<file path="src/rtl/lt24_scene_pkg.sv">
// Scene encoding, colour width and coordinate clamp helper shared by the LT24 compositor.
package lt24_scene_pkg;

  typedef enum logic [1:0] {
    SCENE_SPLASH = 2'd0,
    SCENE_INTRO  = 2'd1,
    SCENE_GAME   = 2'd2,
    SCENE_OVER   = 2'd3
  } sceneT;

  localparam int COLOUR_BITS = 16;

  function automatic int clampRange(input int value, input int maxValue);
    if (value < 0) begin
      return 0;
    end else if (value > maxValue) begin
      return maxValue;
    end
    return value;
  endfunction

endpackage

</file>
<file path="src/rtl/lt24_cursor_clamp.sv">
// One cursor axis: accumulates signed mouse deltas and saturates at 0 and MAX_POS.
module lt24_cursor_clamp
  import lt24_scene_pkg::*;
#(
  parameter int BITS      = 8,
  parameter int MAX_POS   = 239,
  parameter int RESET_POS = 120
) (
  input  logic            clock,
  input  logic            globalReset,
  input  logic            update,
  input  logic [8:0]      delta,
  output logic [BITS-1:0] pos
);

  logic signed [BITS+1:0] sum;
  int                     clamped;

  // Two guard bits keep both underflow and overflow visible before clamping.
  assign sum = $signed({2'b00, pos}) + (BITS+2)'($signed(delta));

  always_comb begin
    clamped = clampRange(int'(sum), MAX_POS);
  end

  always_ff @(posedge clock) begin
    if (globalReset) begin
      pos <= BITS'(RESET_POS);
    end else if (update) begin
      pos <= BITS'(clamped);
    end
  end

endmodule

</file>
<file path="src/rtl/lt24_scene_compositor.sv">
// LT24 raster scan, clamped cursor, timed scene FSM and layer compositor.
// Build option SCENE_FRAME_SYNC_EN defers every scene change to the next frame start.
//
// state        | meaning
// SCENE_SPLASH | splash screen, timed by SPLASH_CYCLES or skipped
// SCENE_INTRO  | intro screen, timed by INTRO_CYCLES or skipped
// SCENE_GAME   | gameplay until gameOver
// SCENE_OVER   | game-over screen until skipScene restarts the game
module lt24_scene_compositor
  import lt24_scene_pkg::*;
#(
  parameter int          WIDTH         = 240,
  parameter int          HEIGHT        = 320,
  parameter int          XBITS         = 8,
  parameter int          YBITS         = 9,
  parameter int          NUM_LAYERS    = 4,
  parameter int          CURSOR_SIZE   = 4,
  parameter logic [15:0] CURSOR_COLOUR = 16'hFFFF,
  parameter int          SPLASH_CYCLES = 475000000,
  parameter int          INTRO_CYCLES  = 150000000,
  parameter int          TIMER_BITS    = 31
) (
  input  logic                              clock,
  input  logic                              globalReset,
  input  logic                              pixelReady,
  output logic [XBITS-1:0]                  xAddr,
  output logic [YBITS-1:0]                  yAddr,
  output logic                              frameStart,
  input  logic                              mouseDone,
  input  logic [8:0]                        mouseDx,
  input  logic [8:0]                        mouseDy,
  output logic [XBITS-1:0]                  cursorX,
  output logic [YBITS-1:0]                  cursorY,
  input  logic                              skipScene,
  input  logic                              gameOver,
  input  logic [NUM_LAYERS-1:0]             layerEn,
  input  logic [COLOUR_BITS*NUM_LAYERS-1:0] layerData,
  input  logic [COLOUR_BITS-1:0]            backgroundData,
  output logic [COLOUR_BITS-1:0]            pixelData,
  output logic [1:0]                        sceneState,
  output logic                              sceneEnterGame
);

  logic                  lastX;
  logic                  lastY;
  logic                  wrapNow;
  sceneT                 scene;
  logic [TIMER_BITS-1:0] timer;
  logic                  splashDone;
  logic                  introDone;
  logic                  inPlay;
  logic                  cursorHit;

  assign lastX      = (xAddr == XBITS'(WIDTH - 1));
  assign lastY      = (yAddr == YBITS'(HEIGHT - 1));
  assign wrapNow    = pixelReady && lastX && lastY;
  assign splashDone = (timer == TIMER_BITS'(SPLASH_CYCLES - 1));
  assign introDone  = (timer == TIMER_BITS'(INTRO_CYCLES - 1));
  assign sceneState = scene;
  assign inPlay     = (scene == SCENE_GAME) || (scene == SCENE_OVER);

  always_ff @(posedge clock) begin
    if (globalReset) begin
      xAddr      <= '0;
      yAddr      <= '0;
      frameStart <= 1'b0;
    end else begin
      frameStart <= wrapNow;
      if (pixelReady) begin
        if (lastX) begin
          xAddr <= '0;
          yAddr <= lastY ? '0 : yAddr + YBITS'(1);
        end else begin
          xAddr <= xAddr + XBITS'(1);
        end
      end
    end
  end

  lt24_cursor_clamp #(
    .BITS      (XBITS),
    .MAX_POS   (WIDTH - 1),
    .RESET_POS (WIDTH / 2)
  ) uCursorX (
    .clock       (clock),
    .globalReset (globalReset),
    .update      (mouseDone),
    .delta       (mouseDx),
    .pos         (cursorX)
  );

  lt24_cursor_clamp #(
    .BITS      (YBITS),
    .MAX_POS   (HEIGHT - 1),
    .RESET_POS (HEIGHT / 2)
  ) uCursorY (
    .clock       (clock),
    .globalReset (globalReset),
    .update      (mouseDone),
    .delta       (mouseDy),
    .pos         (cursorY)
  );

`ifdef SCENE_FRAME_SYNC_EN
  logic  pending;
  sceneT pendingScene;

  // Requests are latched and only take effect on the raster wrap, so a frame never mixes scenes.
  always_ff @(posedge clock) begin
    if (globalReset) begin
      scene          <= SCENE_SPLASH;
      timer          <= '0;
      pending        <= 1'b0;
      pendingScene   <= SCENE_SPLASH;
      sceneEnterGame <= 1'b0;
    end else begin
      sceneEnterGame <= 1'b0;
      if (pending) begin
        if (wrapNow) begin
          scene          <= pendingScene;
          pending        <= 1'b0;
          timer          <= '0;
          sceneEnterGame <= (pendingScene == SCENE_GAME);
        end
      end else begin
        case (scene)
          SCENE_SPLASH: begin
            if (skipScene || splashDone) begin
              pending      <= 1'b1;
              pendingScene <= SCENE_INTRO;
            end else begin
              timer <= timer + TIMER_BITS'(1);
            end
          end
          SCENE_INTRO: begin
            if (skipScene || introDone) begin
              pending      <= 1'b1;
              pendingScene <= SCENE_GAME;
            end else begin
              timer <= timer + TIMER_BITS'(1);
            end
          end
          SCENE_GAME: begin
            if (gameOver) begin
              pending      <= 1'b1;
              pendingScene <= SCENE_OVER;
            end
          end
          SCENE_OVER: begin
            if (skipScene) begin
              pending      <= 1'b1;
              pendingScene <= SCENE_GAME;
            end
          end
          default: begin
            pending      <= 1'b1;
            pendingScene <= SCENE_SPLASH;
          end
        endcase
      end
    end
  end
`else
  always_ff @(posedge clock) begin
    if (globalReset) begin
      scene          <= SCENE_SPLASH;
      timer          <= '0;
      sceneEnterGame <= 1'b0;
    end else begin
      sceneEnterGame <= 1'b0;
      case (scene)
        SCENE_SPLASH: begin
          if (skipScene || splashDone) begin
            scene <= SCENE_INTRO;
            timer <= '0;
          end else begin
            timer <= timer + TIMER_BITS'(1);
          end
        end
        SCENE_INTRO: begin
          if (skipScene || introDone) begin
            scene          <= SCENE_GAME;
            timer          <= '0;
            sceneEnterGame <= 1'b1;
          end else begin
            timer <= timer + TIMER_BITS'(1);
          end
        end
        SCENE_GAME: begin
          if (gameOver) begin
            scene <= SCENE_OVER;
          end
        end
        SCENE_OVER: begin
          if (skipScene) begin
            scene          <= SCENE_GAME;
            sceneEnterGame <= 1'b1;
          end
        end
        default: begin
          scene <= SCENE_SPLASH;
          timer <= '0;
        end
      endcase
    end
  end
`endif

  // Widened compares let the cursor box clip at the right/bottom edge instead of wrapping.
  assign cursorHit = inPlay
      && ({2'b00, xAddr} >= {2'b00, cursorX})
      && ({2'b00, xAddr} <  ({2'b00, cursorX} + (XBITS+2)'(CURSOR_SIZE)))
      && ({2'b00, yAddr} >= {2'b00, cursorY})
      && ({2'b00, yAddr} <  ({2'b00, cursorY} + (YBITS+2)'(CURSOR_SIZE)));

  always_comb begin
    pixelData = backgroundData;
    for (int i = NUM_LAYERS - 1; i >= 0; i--) begin
      if (layerEn[i] && ((i == 0) || inPlay)) begin
        pixelData = layerData[COLOUR_BITS*i +: COLOUR_BITS];
      end
    end
    if (cursorHit) begin
      pixelData = CURSOR_COLOUR;
    end
  end

endmodule
</file>
<file path="config.mk">
export PLATFORM = asap7
export DESIGN_NAME = lt24_scene_compositor
export DESIGN_NICKNAME = d
export VERILOG_FILES = /design/src/rtl/lt24_scene_pkg.sv /design/src/rtl/lt24_cursor_clamp.sv /design/src/rtl/lt24_scene_compositor.sv
export SDC_FILE = /design/constraint.sdc
export NUM_CORES = 1
export LEC_CHECK = 0
export BUFFER_PORTS_ARGS = -buffer_cell BUFx2_ASAP7_75t_R
export CORE_AREA = 1 1 19.5 19.7
export CORNER = WC
export CTS_CLUSTER_DIAMETER = 20
export CTS_CLUSTER_SIZE = 20
export DETAILED_ROUTE_END_ITERATION = 8
export DIE_AREA = 0 0 20.5 20.7
export SLEW_MARGIN = 20
export SYNTH_ARGS = -nofsm -noshare
export SYNTH_HDL_FRONTEND = slang
export SYNTH_SLANG_ARGS = --single-unit
</file>
<file path="constraint.sdc">
# times in ps, capacitances in fF
create_clock -name clock -period 700 [get_ports clock]
set_clock_uncertainty 20 [all_clocks]
set_input_delay 70 -clock clock [delete_from_list [all_inputs] [get_ports clock]]
set_output_delay 70 -clock clock [all_outputs]
set_load 1 [all_outputs]
</file>
## Word-level counts from Yosys, hierarchy flattened

Index checks and enable logic that the tools add are counted.
Widths: inputs -> output; s select.

- Register bits after elaboration: 69
- Input bits: 108

- Reduce and logical (&&, ||, !) cells: 16
- Add/subtract/negate cells: 7
- Equal/unequal tests: 11
- $lt $le $gt $ge: 8
- Multiplexer cells: 28

Operators with widths:

| operator | number |
|---|---|
| $mux 16 | 5 |
| $mux 31 | 2 |
| $pmux 31 s2 | 1 |
| $mux 9 | 4 |
| $mux 8 | 4 |
| $add 31x1->31 const B | 1 |
| $eq 31x28->1 const B | 1 |
| $eq 31x29->1 const B | 1 |
| $add 10x9->11 | 1 |
| $gt 11x10->1 const B | 1 |
| $lt 11x1->1 const B | 1 |
| $add 9x3->10 const B | 1 |
| $add 9x9->10 | 1 |
| $gt 10x9->1 const B | 1 |
| $lt 10x1->1 const B | 1 |
| $lt 9x10->1 | 1 |
| $add 8x3->9 const B | 1 |
| $add 9x1->9 const B | 1 |
| $eq 9x9->1 const B | 1 |
| $ge 9x9->1 | 1 |
| $logic_and 1x1->1 | 9 |
| $lt 8x9->1 | 1 |
| $add 8x1->8 const B | 1 |
| $eq 8x8->1 const B | 1 |
| 13 further kinds | 27 |

## Depth between registers and ports, before layout

Gate-level depths: netlist (run 1).

- Word-level depth: 8
- Mapped depth: 12

## Hierarchy

A second synthesis (run 1) with hierarchy kept.

- Cell total of the unflattened synthesis: 702
- Area total of the unflattened synthesis: 86.489 sq um

Modules (own cells, without submodules):

| module | area each (sq um) | cells an instance | instances | seq. area each (sq um) |
|---|---|---|---|---|
| lt24_scene_compositor | 60.420 | 497 | 1 | 15.163 |
| lt24_cursor_clamp at uCursorY | 13.822 | 109 | 1 | 2.624 |
| lt24_cursor_clamp at uCursorX | 12.247 | 96 | 1 | 2.333 |

## Worst setup path after synthesis (run 1)

Ideal clock, no wire load.

- Path kind: register to output
- Start: register uCursorX.pos[1]
- End: output port pixelData[10]
- Arrival: 537.6 ps
- Cell stages (with the launch flop): 11
- Slack: 72.4 ps
- Cell sequence: DFFHQNx1 -> INVx1 -> OA211x2 -> OR3x1 -> AO221x1 -> AO221x1 -> AND5x1 -> OA211x2 -> BUFx2 -> BUFx2 -> AO21x1

- Longest elaborated chain between the ends: 6
- Elaborated cells on any way between the ends: 8

Ends and longest elaborated chain:

| element | RTL line | source |
|---|---|---|
| start, declared | lt24_cursor_clamp.sv:13 | `output logic [BITS-1:0] pos` |
| start signal, assigned | lt24_cursor_clamp.sv:28 | `pos <= BITS'(RESET_POS);` |
| start signal, assigned | lt24_cursor_clamp.sv:30 | `pos <= BITS'(clamped);` |
| $add 8x3->9 / $ge 8x8->1 (equally long branches) | lt24_scene_compositor.sv:212, lt24_scene_compositor.sv:211 |  |
| $lt 8x9->1 / $logic_and 1x1->1 (equally long branches) | lt24_scene_compositor.sv:212, lt24_scene_compositor.sv:211 |  |
| $logic_and 1x1->1 * | lt24_scene_compositor.sv:212 | `&& ({2'b00, xAddr} < ({2'b00, cursorX} + (XBITS+2)'(CURSOR_SIZE)))` |
| $logic_and 1x1->1 * | lt24_scene_compositor.sv:213 | `&& ({2'b00, yAddr} >= {2'b00, cursorY})` |
| $logic_and 1x1->1 * | lt24_scene_compositor.sv:214 | `&& ({2'b00, yAddr} < ({2'b00, cursorY} + (YBITS+2)'(CURSOR_SIZE)));` |
| $mux 16 * | lt24_scene_compositor.sv:223 | `if (cursorHit) begin` |
| end, declared | lt24_scene_compositor.sv:39 | `output logic [COLOUR_BITS-1:0] pixelData,` |

Mark *: on every way between the ends. The rest lies on a longest branch, timed or not.

## Worst setup path after layout (run 1)

- Start: register uCursorX.pos[0]
- End: output port pixelData[12]

Same word-level chain as after synthesis.

==> results.toml, run 1 <==
[critical_path]
critPathSlowestCell = "DFFHQNx1"
ff2ff_path_depth = 11
cp-start-kind = "flop"
cp_cell_sequence = "INVx2 > OA211x2 > OR3x1 > AO221x1 > AO221x1 > AND5x2 > OA211x2 > AO21x1 > BUFx3"
rrSetupSlack_ps = 73
end_kind = "primary output"
worstPathRequired_ps = 610
cp_max_fo = 8
critPathMaxStageDelay_ps = 96
worstPathArrival_ps = 617
cp_num_cells = 9
crit_family = "compound AO/OA/AOI/OAI gates"
crit_buf_inv = 2
crit_type = "reg -> out"

[sta]
tightest_slew_ps = 212.9
whs_ps = 16.53
period_needed_ps = 706.9
hold_viol = 0
maxSlewViolCount = 0
fin_crit_sh_pct = 101.0
max-slew-margin-rel_pct = 33.46
fmax_ghz = 1.415
finalWorstSetupSlack_ps = -6.904
fin_setup_tns_ps = -36.14
setup_viol = 8
rsz0062_at_grt = "true"

[cts]
worstSkewPairLatency_ps = 91
cts_tree = "built"
clk_path_buf_depth = 2
clk_pin_slew_ps = 31
cts_root_buf = "BUFx4"
numCtsBuffers = 9
h-tree-depth = 3
clock_sinks = 69

[place]
post-place-ws_ps = 64.63
io_buffers = 161
post-dp-hpwl_um = 1719
gp_congestion = 0.5447

[logic_synthesis]
synth_area_per_cell_um2 = 0.1176
synth.ff_latch_count = 69
syn_nets = 823
syn_area_um2 = 83.84
synthCells = 713
synth_top_area_cell = "DFFHQNx1"
synth-main-ff-cell = "DFFHQNx1"
synth_top_area_share_pct = 24.00
ys_seq_area_share_pct = 24.00
yosysUniqueCellTypes = 38
async_reset_ff_share_pct = 0
ys_top_cells_by_area = "DFFHQNx1 (24%), AND3x1 (7.0%), XNOR2x2 (6.7%)"
yosys_warnings = 1

[global_routing]
gr-total-overflow = 0
grt_usage_pct = 6.159
grt_start_max_net_pins = 40
grt_pass1_vias = 6626
grt_pass1_wl_um = 3389

[floorplan]
ios = 162
die_y_um = 20.70
start_util_pct = 24.72
rows = 68
core_um2 = 339.1
die_area_um2 = 424.4
die_w_um = 20.50

[final_layout]
multi_input_area_um2 = 57.47
diodes = 0
drive_above_1_share_pct = 45.36
final_util_pct = 29.86
syn_to_final_growth_pct = 20.78
fillerInstances = 1584
regArea_um2 = 20.14
nets = 990

[flow_run]
maxCapViolCount = 0

[power]
peakVddDrop_mv = 0.8167
power_density_nw_per_um2 = 2756
total_power_mw = 0.2791
leakage_nw = 1225

[drt]
wirelength_um = 2215
detail_route.first_pass.iterations = 4
vias_per_cell = 6.993
vias = 7133
ant_nets = 0
routedWlPerCell_um = 2.172
drc = 0
drtIter0Drc = 153

[status]
status = "finished, violations left"
violations = "setup timing"

[hold_path]
hold_depth = 3
min_path_type = "in -> reg"
cells in the mapped netlist, types with 15 or more instances:
cell type  count
AND2x2        34
AO21x1        44
NAND2x1       48
DFFHQNx1      69
XNOR2x2       35
OR4x1         15
INVx1         71
OA211x2       28
OA21x2        29
OAI21x1       17
AO221x1       25
BUFx2         45
AND3x1        67
NOR2x1        17
XOR2x2        17
OR3x1         47
OR2x2         24
metal layers:
metal	global-route usage [%]	routed length, um	vias to the layer above
M2	14.52	924	3811
M3	11.64	997	384
M4	2.144	227	71
M6	0	0	0
M1	-	-	2867
M7	0	0	-
M5	1.809	66	0
power breakdown:
| group | internal (mW) | switching, mW | total, mW |
|---|---|---|---|
| Combinational | 0.0657 | 0.0529 | 0.120 |
| Clock | 0.0258 | 0.0307 | 0.0565 |
| Sequential | 0.0981 | 0.00476 | 0.103 |
final timing paths:
kind	startpoint	to
worst max-delay path	uCursorX.pos[0]	pixelData[12]
worst min-delay path	skipScene	sceneState[1]
worst max register to register	uCursorY.pos[0]	uCursorY.pos[6]
worst min register to register	timer[4]	timer[4]
cell usage in the layout (no fill, tap or decap), types with 2 or more instances in the layout:
cell and count:
NOR3x1 3, BUFx4f 3, DFFHQNx1 68, INVx1 70, AO22x1 12, AOI22x1 3, OR3x1 47, AND2x4 2
AND4x1 3, AND3x1 67, AO221x1 25, OA21x2 29, MAJx2 8, BUFx2 182, OR4x1 15, AOI221x1 2
AO21x1 44, XOR2x2 17, OR5x1 10, NAND3x1 2, AND2x2 34, AOI21x1 11, FAx1 2, BUFx4 9
AO32x1 5, XNOR2x2 35, OR2x2 24, INVx2 2, NAND2x1 48, BUFx3 20, OA211x2 29, NOR2x1 17
OAI21x1 17, AOI211x1 8, AND5x1 2
tightest hold or removal path, cell delays in order:
cell and delay (ps):
BUFx2 27, OAI21x1 35, AOI21x1 16
through the flow:
step           cells  area (um2)
2_1_floorplan    713       83.84
3_5_place_dp     983       97.58
5_1_grt         1020       101.3
4_1_cts         1016       100.7
6_report        1020       101.3
3_3_place_gp     983       97.58
cell families (layout without fill, tap and decap cells):
kind of cell / after synthesis / after routing / share of synthesized area (%)
AOI/OAI and AO/OA: 188 / 189 / 26.28
adders and majority gates: 10 / 10 / 1.739
DFF: 69 / 69 / 24.00
buffers and inverters: 118 / 288 / 7.791
and+or+nand+nor: 275 / 275 / 30.03
xor gates and xnor gates: 53 / 53 / 10.16
final cells by class:
| type | count | area share (%) |
|---|---|---|
| Clock buffer | 14 | 1.353 |
| Inverter | 72 | 3.139 |
| Sequential cell | 69 | 19.88 |
| Clock inverter | 1 | 0.07199 |
| Timing Repair Buffer | 201 | 14.87 |
| Multi-Input combinational cell | 527 | 56.76 |
| Tap cell | 136 | 3.916 |
repair_timing:
action / CTS / global route
setup buffers: 16 / 2
setup endpoints to repair: 16 / 16
resized for setup: 10 / 8
hold buffers: 1 / 0
gates cloned: 1 / 0
hold endpoints to repair: 2 / 0
pin swaps: 6 / 3
flip-flops by register name, indices dropped and copies added (netlist names):
register	flops
timer	31
sceneState	2
yAddr	9
uCursorY.pos	9
uCursorX.pos	8
xAddr	8
sceneEnterGame	1
frameStart	1
Note: power is estimated with default switching activity, not from simulation.
==> inputs of run 2 (changes only) <==
Settings changed: PLACE_DENSITY from default to 0.43.
==> results.toml, run 2 (synthesized netlist as in run 1, its figures left out) <==
[power]
netSwitchingPower_mw = 0.09101
pwr-share-clk_pct = 23.2
combPwrFrac_pct = 41.3
leakage_nw = 1238
power_density_nw_per_um2 = 2839
swShare_pct = 31.50
peakVddDrop_mv = 0.6722
pwr-share-seq_pct = 35.4
p_int_mw = 0.1966

[final_layout]
syn_to_final_growth_pct = 21.39
mostFrequentLayoutCell = "BUFx2"
top_register = "timer"
final_cell_mix = "BUFx2 (185), INVx1 (69), DFFHQNx1 (68)"
fillerInstances = 1698
largest_register_ffs = 31
nets = 993
drive_above_1_share_pct = 45.72
largestRegisters = "timer (31), uCursorY.pos (9), yAddr (9)"
diodes = 0

[cts]
cts_tree = "built"
h-tree-depth = 3
numCtsBuffers = 9
clock_sinks = 69
cts_root_buf = "BUFx4"
worstSkewPairLatency_ps = 94
clk_pin_slew_ps = 35
clk_path_buf_depth = 2

[sta]
fmax_ghz = 1.423
hold_viol = 0
period_needed_ps = 702.9
setup_viol = 8
rsz0062_at_grt = "true"
finalWorstSetupSlack_ps = -2.931
fin_crit_sh_pct = 100.4
fin_setup_tns_ps = -19.64
whs_ps = 10.82
maxSlewViolCount = 0
max-slew-margin-rel_pct = 31.30
tightest_slew_ps = 219.9

[global_routing]
gr-total-overflow = 0
grt_pass1_vias = 6542
grt_usage_pct = 6.342
grt_pass1_wl_um = 3454
grt_start_max_net_pins = 56

[flow_run]
maxCapViolCount = 0

[status]
status = "finished, violations left"
violations = "setup timing"

[floorplan]
die_w_um = 20.50
rows = 68
die_area_um2 = 424.4
start_util_pct = 24.72
ios = 162
core_um2 = 339.1
die_y_um = 20.70

[place]
post-place-ws_ps = 55.73
io_buffers = 161
gp_congestion = 0.5529
post-dp-hpwl_um = 1770

[drt]
drtIter0Drc = 181
detail_route.first_pass.iterations = 4
routedWlPerCell_um = 2.225
drc = 0
wirelength_um = 2278
vias_per_cell = 6.909
vias = 7075
ant_nets = 0

[critical_path]
worstPathArrival_ps = 613
end_kind = "primary output"
worstPathRequired_ps = 610
crit_type = "reg -> out"
cp_max_fo = 8
cp-start-kind = "flop"

[hold_path]
min_path_type = "in -> reg"
## run 2: cell count changes in the layout (fill, tap and decap cells not counted), sizes merged
| cell | previous run | this run |
|---|---|---|
| BUF | 215 | 218 |
| INV | 73 | 74 |
## run 2: cell type report
type                       count  area (um2)  share of cell area [%]
clock buffer                  14       1.633                   1.605
clock inverter                 2      0.1458                  0.1433
inverter                      72       3.193                   3.138
multi-input combinational    527       57.47                   56.48
sequential                    69       20.14                   19.79
tap                          136       3.966                   3.897
timing repair buffer         204       15.22                   14.96
## run 2: worst max-delay path, cell delays in order, from the launching register on
cell	delay, ps
DFFHQNx1	89
INVx2	16
OA211x2	58
OR3x1	49
AO221x1	54
AO221x1	54
AND5x2	47
OA211x2	80
AO21x1	42
BUFx3	28
## run 2: routing by layer
layer | up-vias | routed length (um) | track usage, %
M1 | 2874 | - | -
M2 | 3810 | 1033 | 16.20
M3 | 313 | 980 | 11.33
M4 | 78 | 196 | 1.864
M5 | 0 | 68 | 1.714
M6 | 0 | 0 | 0
M7 | - | 0 | 0
## run 2: path summary, 6_finish.rpt
kind,from,end,cells after the start,slack (ps)
hold / removal,globalReset,xAddr[7],2,11
setup reg to reg,timer[6],timer[18],9,72
setup / recovery,uCursorX.pos[0],pixelData[8],9,-3
hold reg to reg,timer[4],timer[4],2,78
## run 2: power by group through the flow
stage | clock network (mW) | registers (mW) | logic, mW
after floorplan | 0 | 0.105 | 0.0919
after global placement | 0 | 0.107 | 0.115
after detailed placement | 0 | 0.107 | 0.115
after CTS | 0.0686 | 0.102 | 0.120
after global routing | 0.0715 | 0.103 | 0.126
final | 0.0671 | 0.102 | 0.119
## run 2: metrics by stage
step	cell area [um2]	cells	util (%)	power, mW
after floorplan	83.84	713	-	0.1967
after global placement	97.93	987	28.88	0.2228
after detailed placement	97.93	987	28.88	0.2223
after CTS	101.7	1024	29.98	0.2910
after global routing	101.8	1024	30.01	0.3000
final	101.8	1024	30.01	0.2889
## run 2: what timing repair did
action | 4_1_cts | 5_1_grt
hold endpoints to repair | 3 | 0
gates cloned | 1 | 0
endpoints found under the setup margin | 16 | 16
resized for setup | 12 | 8
hold buffers | 1 | 0
setup buffers | 19 | 0
pin swaps | 7 | 4
==> inputs of run 3 (changes only) <==
==> constraint.sdc (replaced) <==
# times in ps, capacitances in fF
create_clock -name clock -period 700 [get_ports clock]
set_clock_uncertainty 20 [all_clocks]
set_input_delay 0 -clock clock [delete_from_list [all_inputs] [get_ports clock]]
set_output_delay 0 -clock clock [all_outputs]
set_load 1 [all_outputs]
==> results.toml, run 3 (synthesized netlist as in run 1, its figures left out) <==
[final_layout]
largest_register_ffs = 31
drive_above_1_share_pct = 46.90
mostFrequentLayoutCell = "BUFx2"
diodes = 0
top_register = "timer"
final_cell_mix = "BUFx2 (215), INVx1 (69), AND3x1 (67)"
largestRegisters = "timer (31), uCursorY.pos (9), yAddr (9)"
syn_to_final_growth_pct = 22.50
nets = 1007
fillerInstances = 1692

[global_routing]
grt_usage_pct = 6.147
grt_start_max_net_pins = 56
grt_pass1_wl_um = 3368
grt_pass1_vias = 6452
gr-total-overflow = 0

[drt]
vias = 7204
ant_nets = 0
wl_m3_um = 986
wl_m4_um = 190
detail_route.first_pass.iterations = 4
highest_layer = "M5"
drc = 0
m2_length_um = 1042
drtIter0Drc = 164
wirelength_um = 2303
vias_per_cell = 6.940
routedWlPerCell_um = 2.219

[floorplan]
die_w_um = 20.50
start_util_pct = 24.72
die_area_um2 = 424.4
core_um2 = 339.1
ios = 162
die_y_um = 20.70
rows = 68

[sta]
max-slew-margin-rel_pct = 32.36
rsz0062_at_grt = "false"
fmax_ghz = 1.496
fin_crit_sh_pct = 95.51
tightest_slew_ps = 216.4
setup_viol = 0
period_needed_ps = 668.6
maxSlewViolCount = 0
fin_setup_tns_ps = 0
hold_viol = 0

[critical_path]
end_kind = "primary output"
crit_family = "compound AO/OA/AOI/OAI gates"
crit_buf_inv = 2
critPathSlowestCell = "DFFHQNx1"
crit_type = "reg -> out"
cp-start-kind = "flop"
worstPathArrival_ps = 649
worstPathRequired_ps = 680
cp_cell_sequence = "INVx1 > OA211x2 > OR3x1 > AO221x1 > AO221x1 > AND5x1 > OA211x2 > AO21x1 > BUFx2"
cp_max_fo = 8
critPathMaxStageDelay_ps = 99

[cts]
clock_sinks = 69
clk_pin_slew_ps = 37
cts_tree = "built"
clk_path_buf_depth = 2
cts_root_buf = "BUFx4"
numCtsBuffers = 9
worstSkewPairLatency_ps = 92
h-tree-depth = 3

[power]
power_density_nw_per_um2 = 2911
peakVddDrop_mv = 0.8055
total_power_mw = 0.2990
leakage_nw = 1241

[place]
gp_congestion = 0.5601
io_buffers = 161
post-dp-hpwl_um = 1757

[hold_path]
min_path_type = "in -> reg"

[status]
status = "finished, final reports clean"

[flow_run]
maxCapViolCount = 0
[run 3: changes by cell type in the layout (fill, tap and decap cells not counted), moves of 3 or more]
cell / change
DFFHQNx2: +3
BUFx2: +30
BUFx3: -15
DFFHQNx1: -3
[run 3: timing repair]
action | CTS | global route
setup buffers | 0 | 11
endpoints found under the hold margin | 30 | 2
setup endpoints to repair | 11 | 16
hold buffers | 34 | 2
pin swaps | 0 | 1
gates cloned | 0 | 1
gates resized for setup | 1 | 5
[run 3: metrics by stage]
stage	setup WS [ps]	util [%]	cell area, um2	hold slack [ps]	cells
final	31.42	30.29	102.7	1.345	1038
after CTS	4.858	29.93	101.5	0.1565	1024
after global routing	4.669	30.29	102.7	1.052	1038
after floorplan	77.27	-	83.84	0.4718	713
after detailed placement	67.86	28.59	96.93	35.23	974
after global placement	79.26	28.59	96.93	35.79	974
[run 3: layout make-up]
cell class / instances / area (um2) / share of cell area (%)
Timing Repair Buffer: 218 / 15.95 / 15.53
Sequential cell: 69 / 20.18 / 19.65
Inverter: 72 / 3.193 / 3.109
Clock inverter: 1 / 0.07290 / 0.07098
Multi-Input combinational cell: 527 / 57.36 / 55.85
Clock buffer: 15 / 1.983 / 1.931
Tap cell: 136 / 3.966 / 3.861
[run 3: metal layers]
metal / vias to the layer above / GRT usage [%]
M5: 0 / 2.038
M4: 77 / 1.752
M3: 310 / 10.80
M1: 2902 / -
M6: 0 / 0
M7: - / 0
M2: 3915 / 15.61
[run 3: final timing paths]
path,start,to,slack (ps),cells past startpoint
worst min register to register,timer[4],timer[4],78,2
worst min-delay path,mouseDx[7],uCursorX.pos[5],1,5
worst max register to register,uCursorY.pos[0],uCursorY.pos[0],53,12
worst max-delay path,uCursorX.pos[1],pixelData[13],31,9
[run 3: worst reg2reg max path, stage by stage (launching register included)]
cell and delay [ps]:
DFFHQNx1 101, INVx1 43, NAND2x1 41, FAx1 47, OR2x2 50, AO221x1 46, AO32x1 53, AO21x1 39
XNOR2x2 45, AO21x1 38, AND2x2 47, AOI211x1 27, BUFx2 36
[run 3: power by group]
group          switching, mW  leakage [nW]  internal [mW]
clock                 0.0335          36.7         0.0415
sequential           0.00711           184         0.0982
combinational         0.0511          1020         0.0663
total                 0.0917          1240          0.206
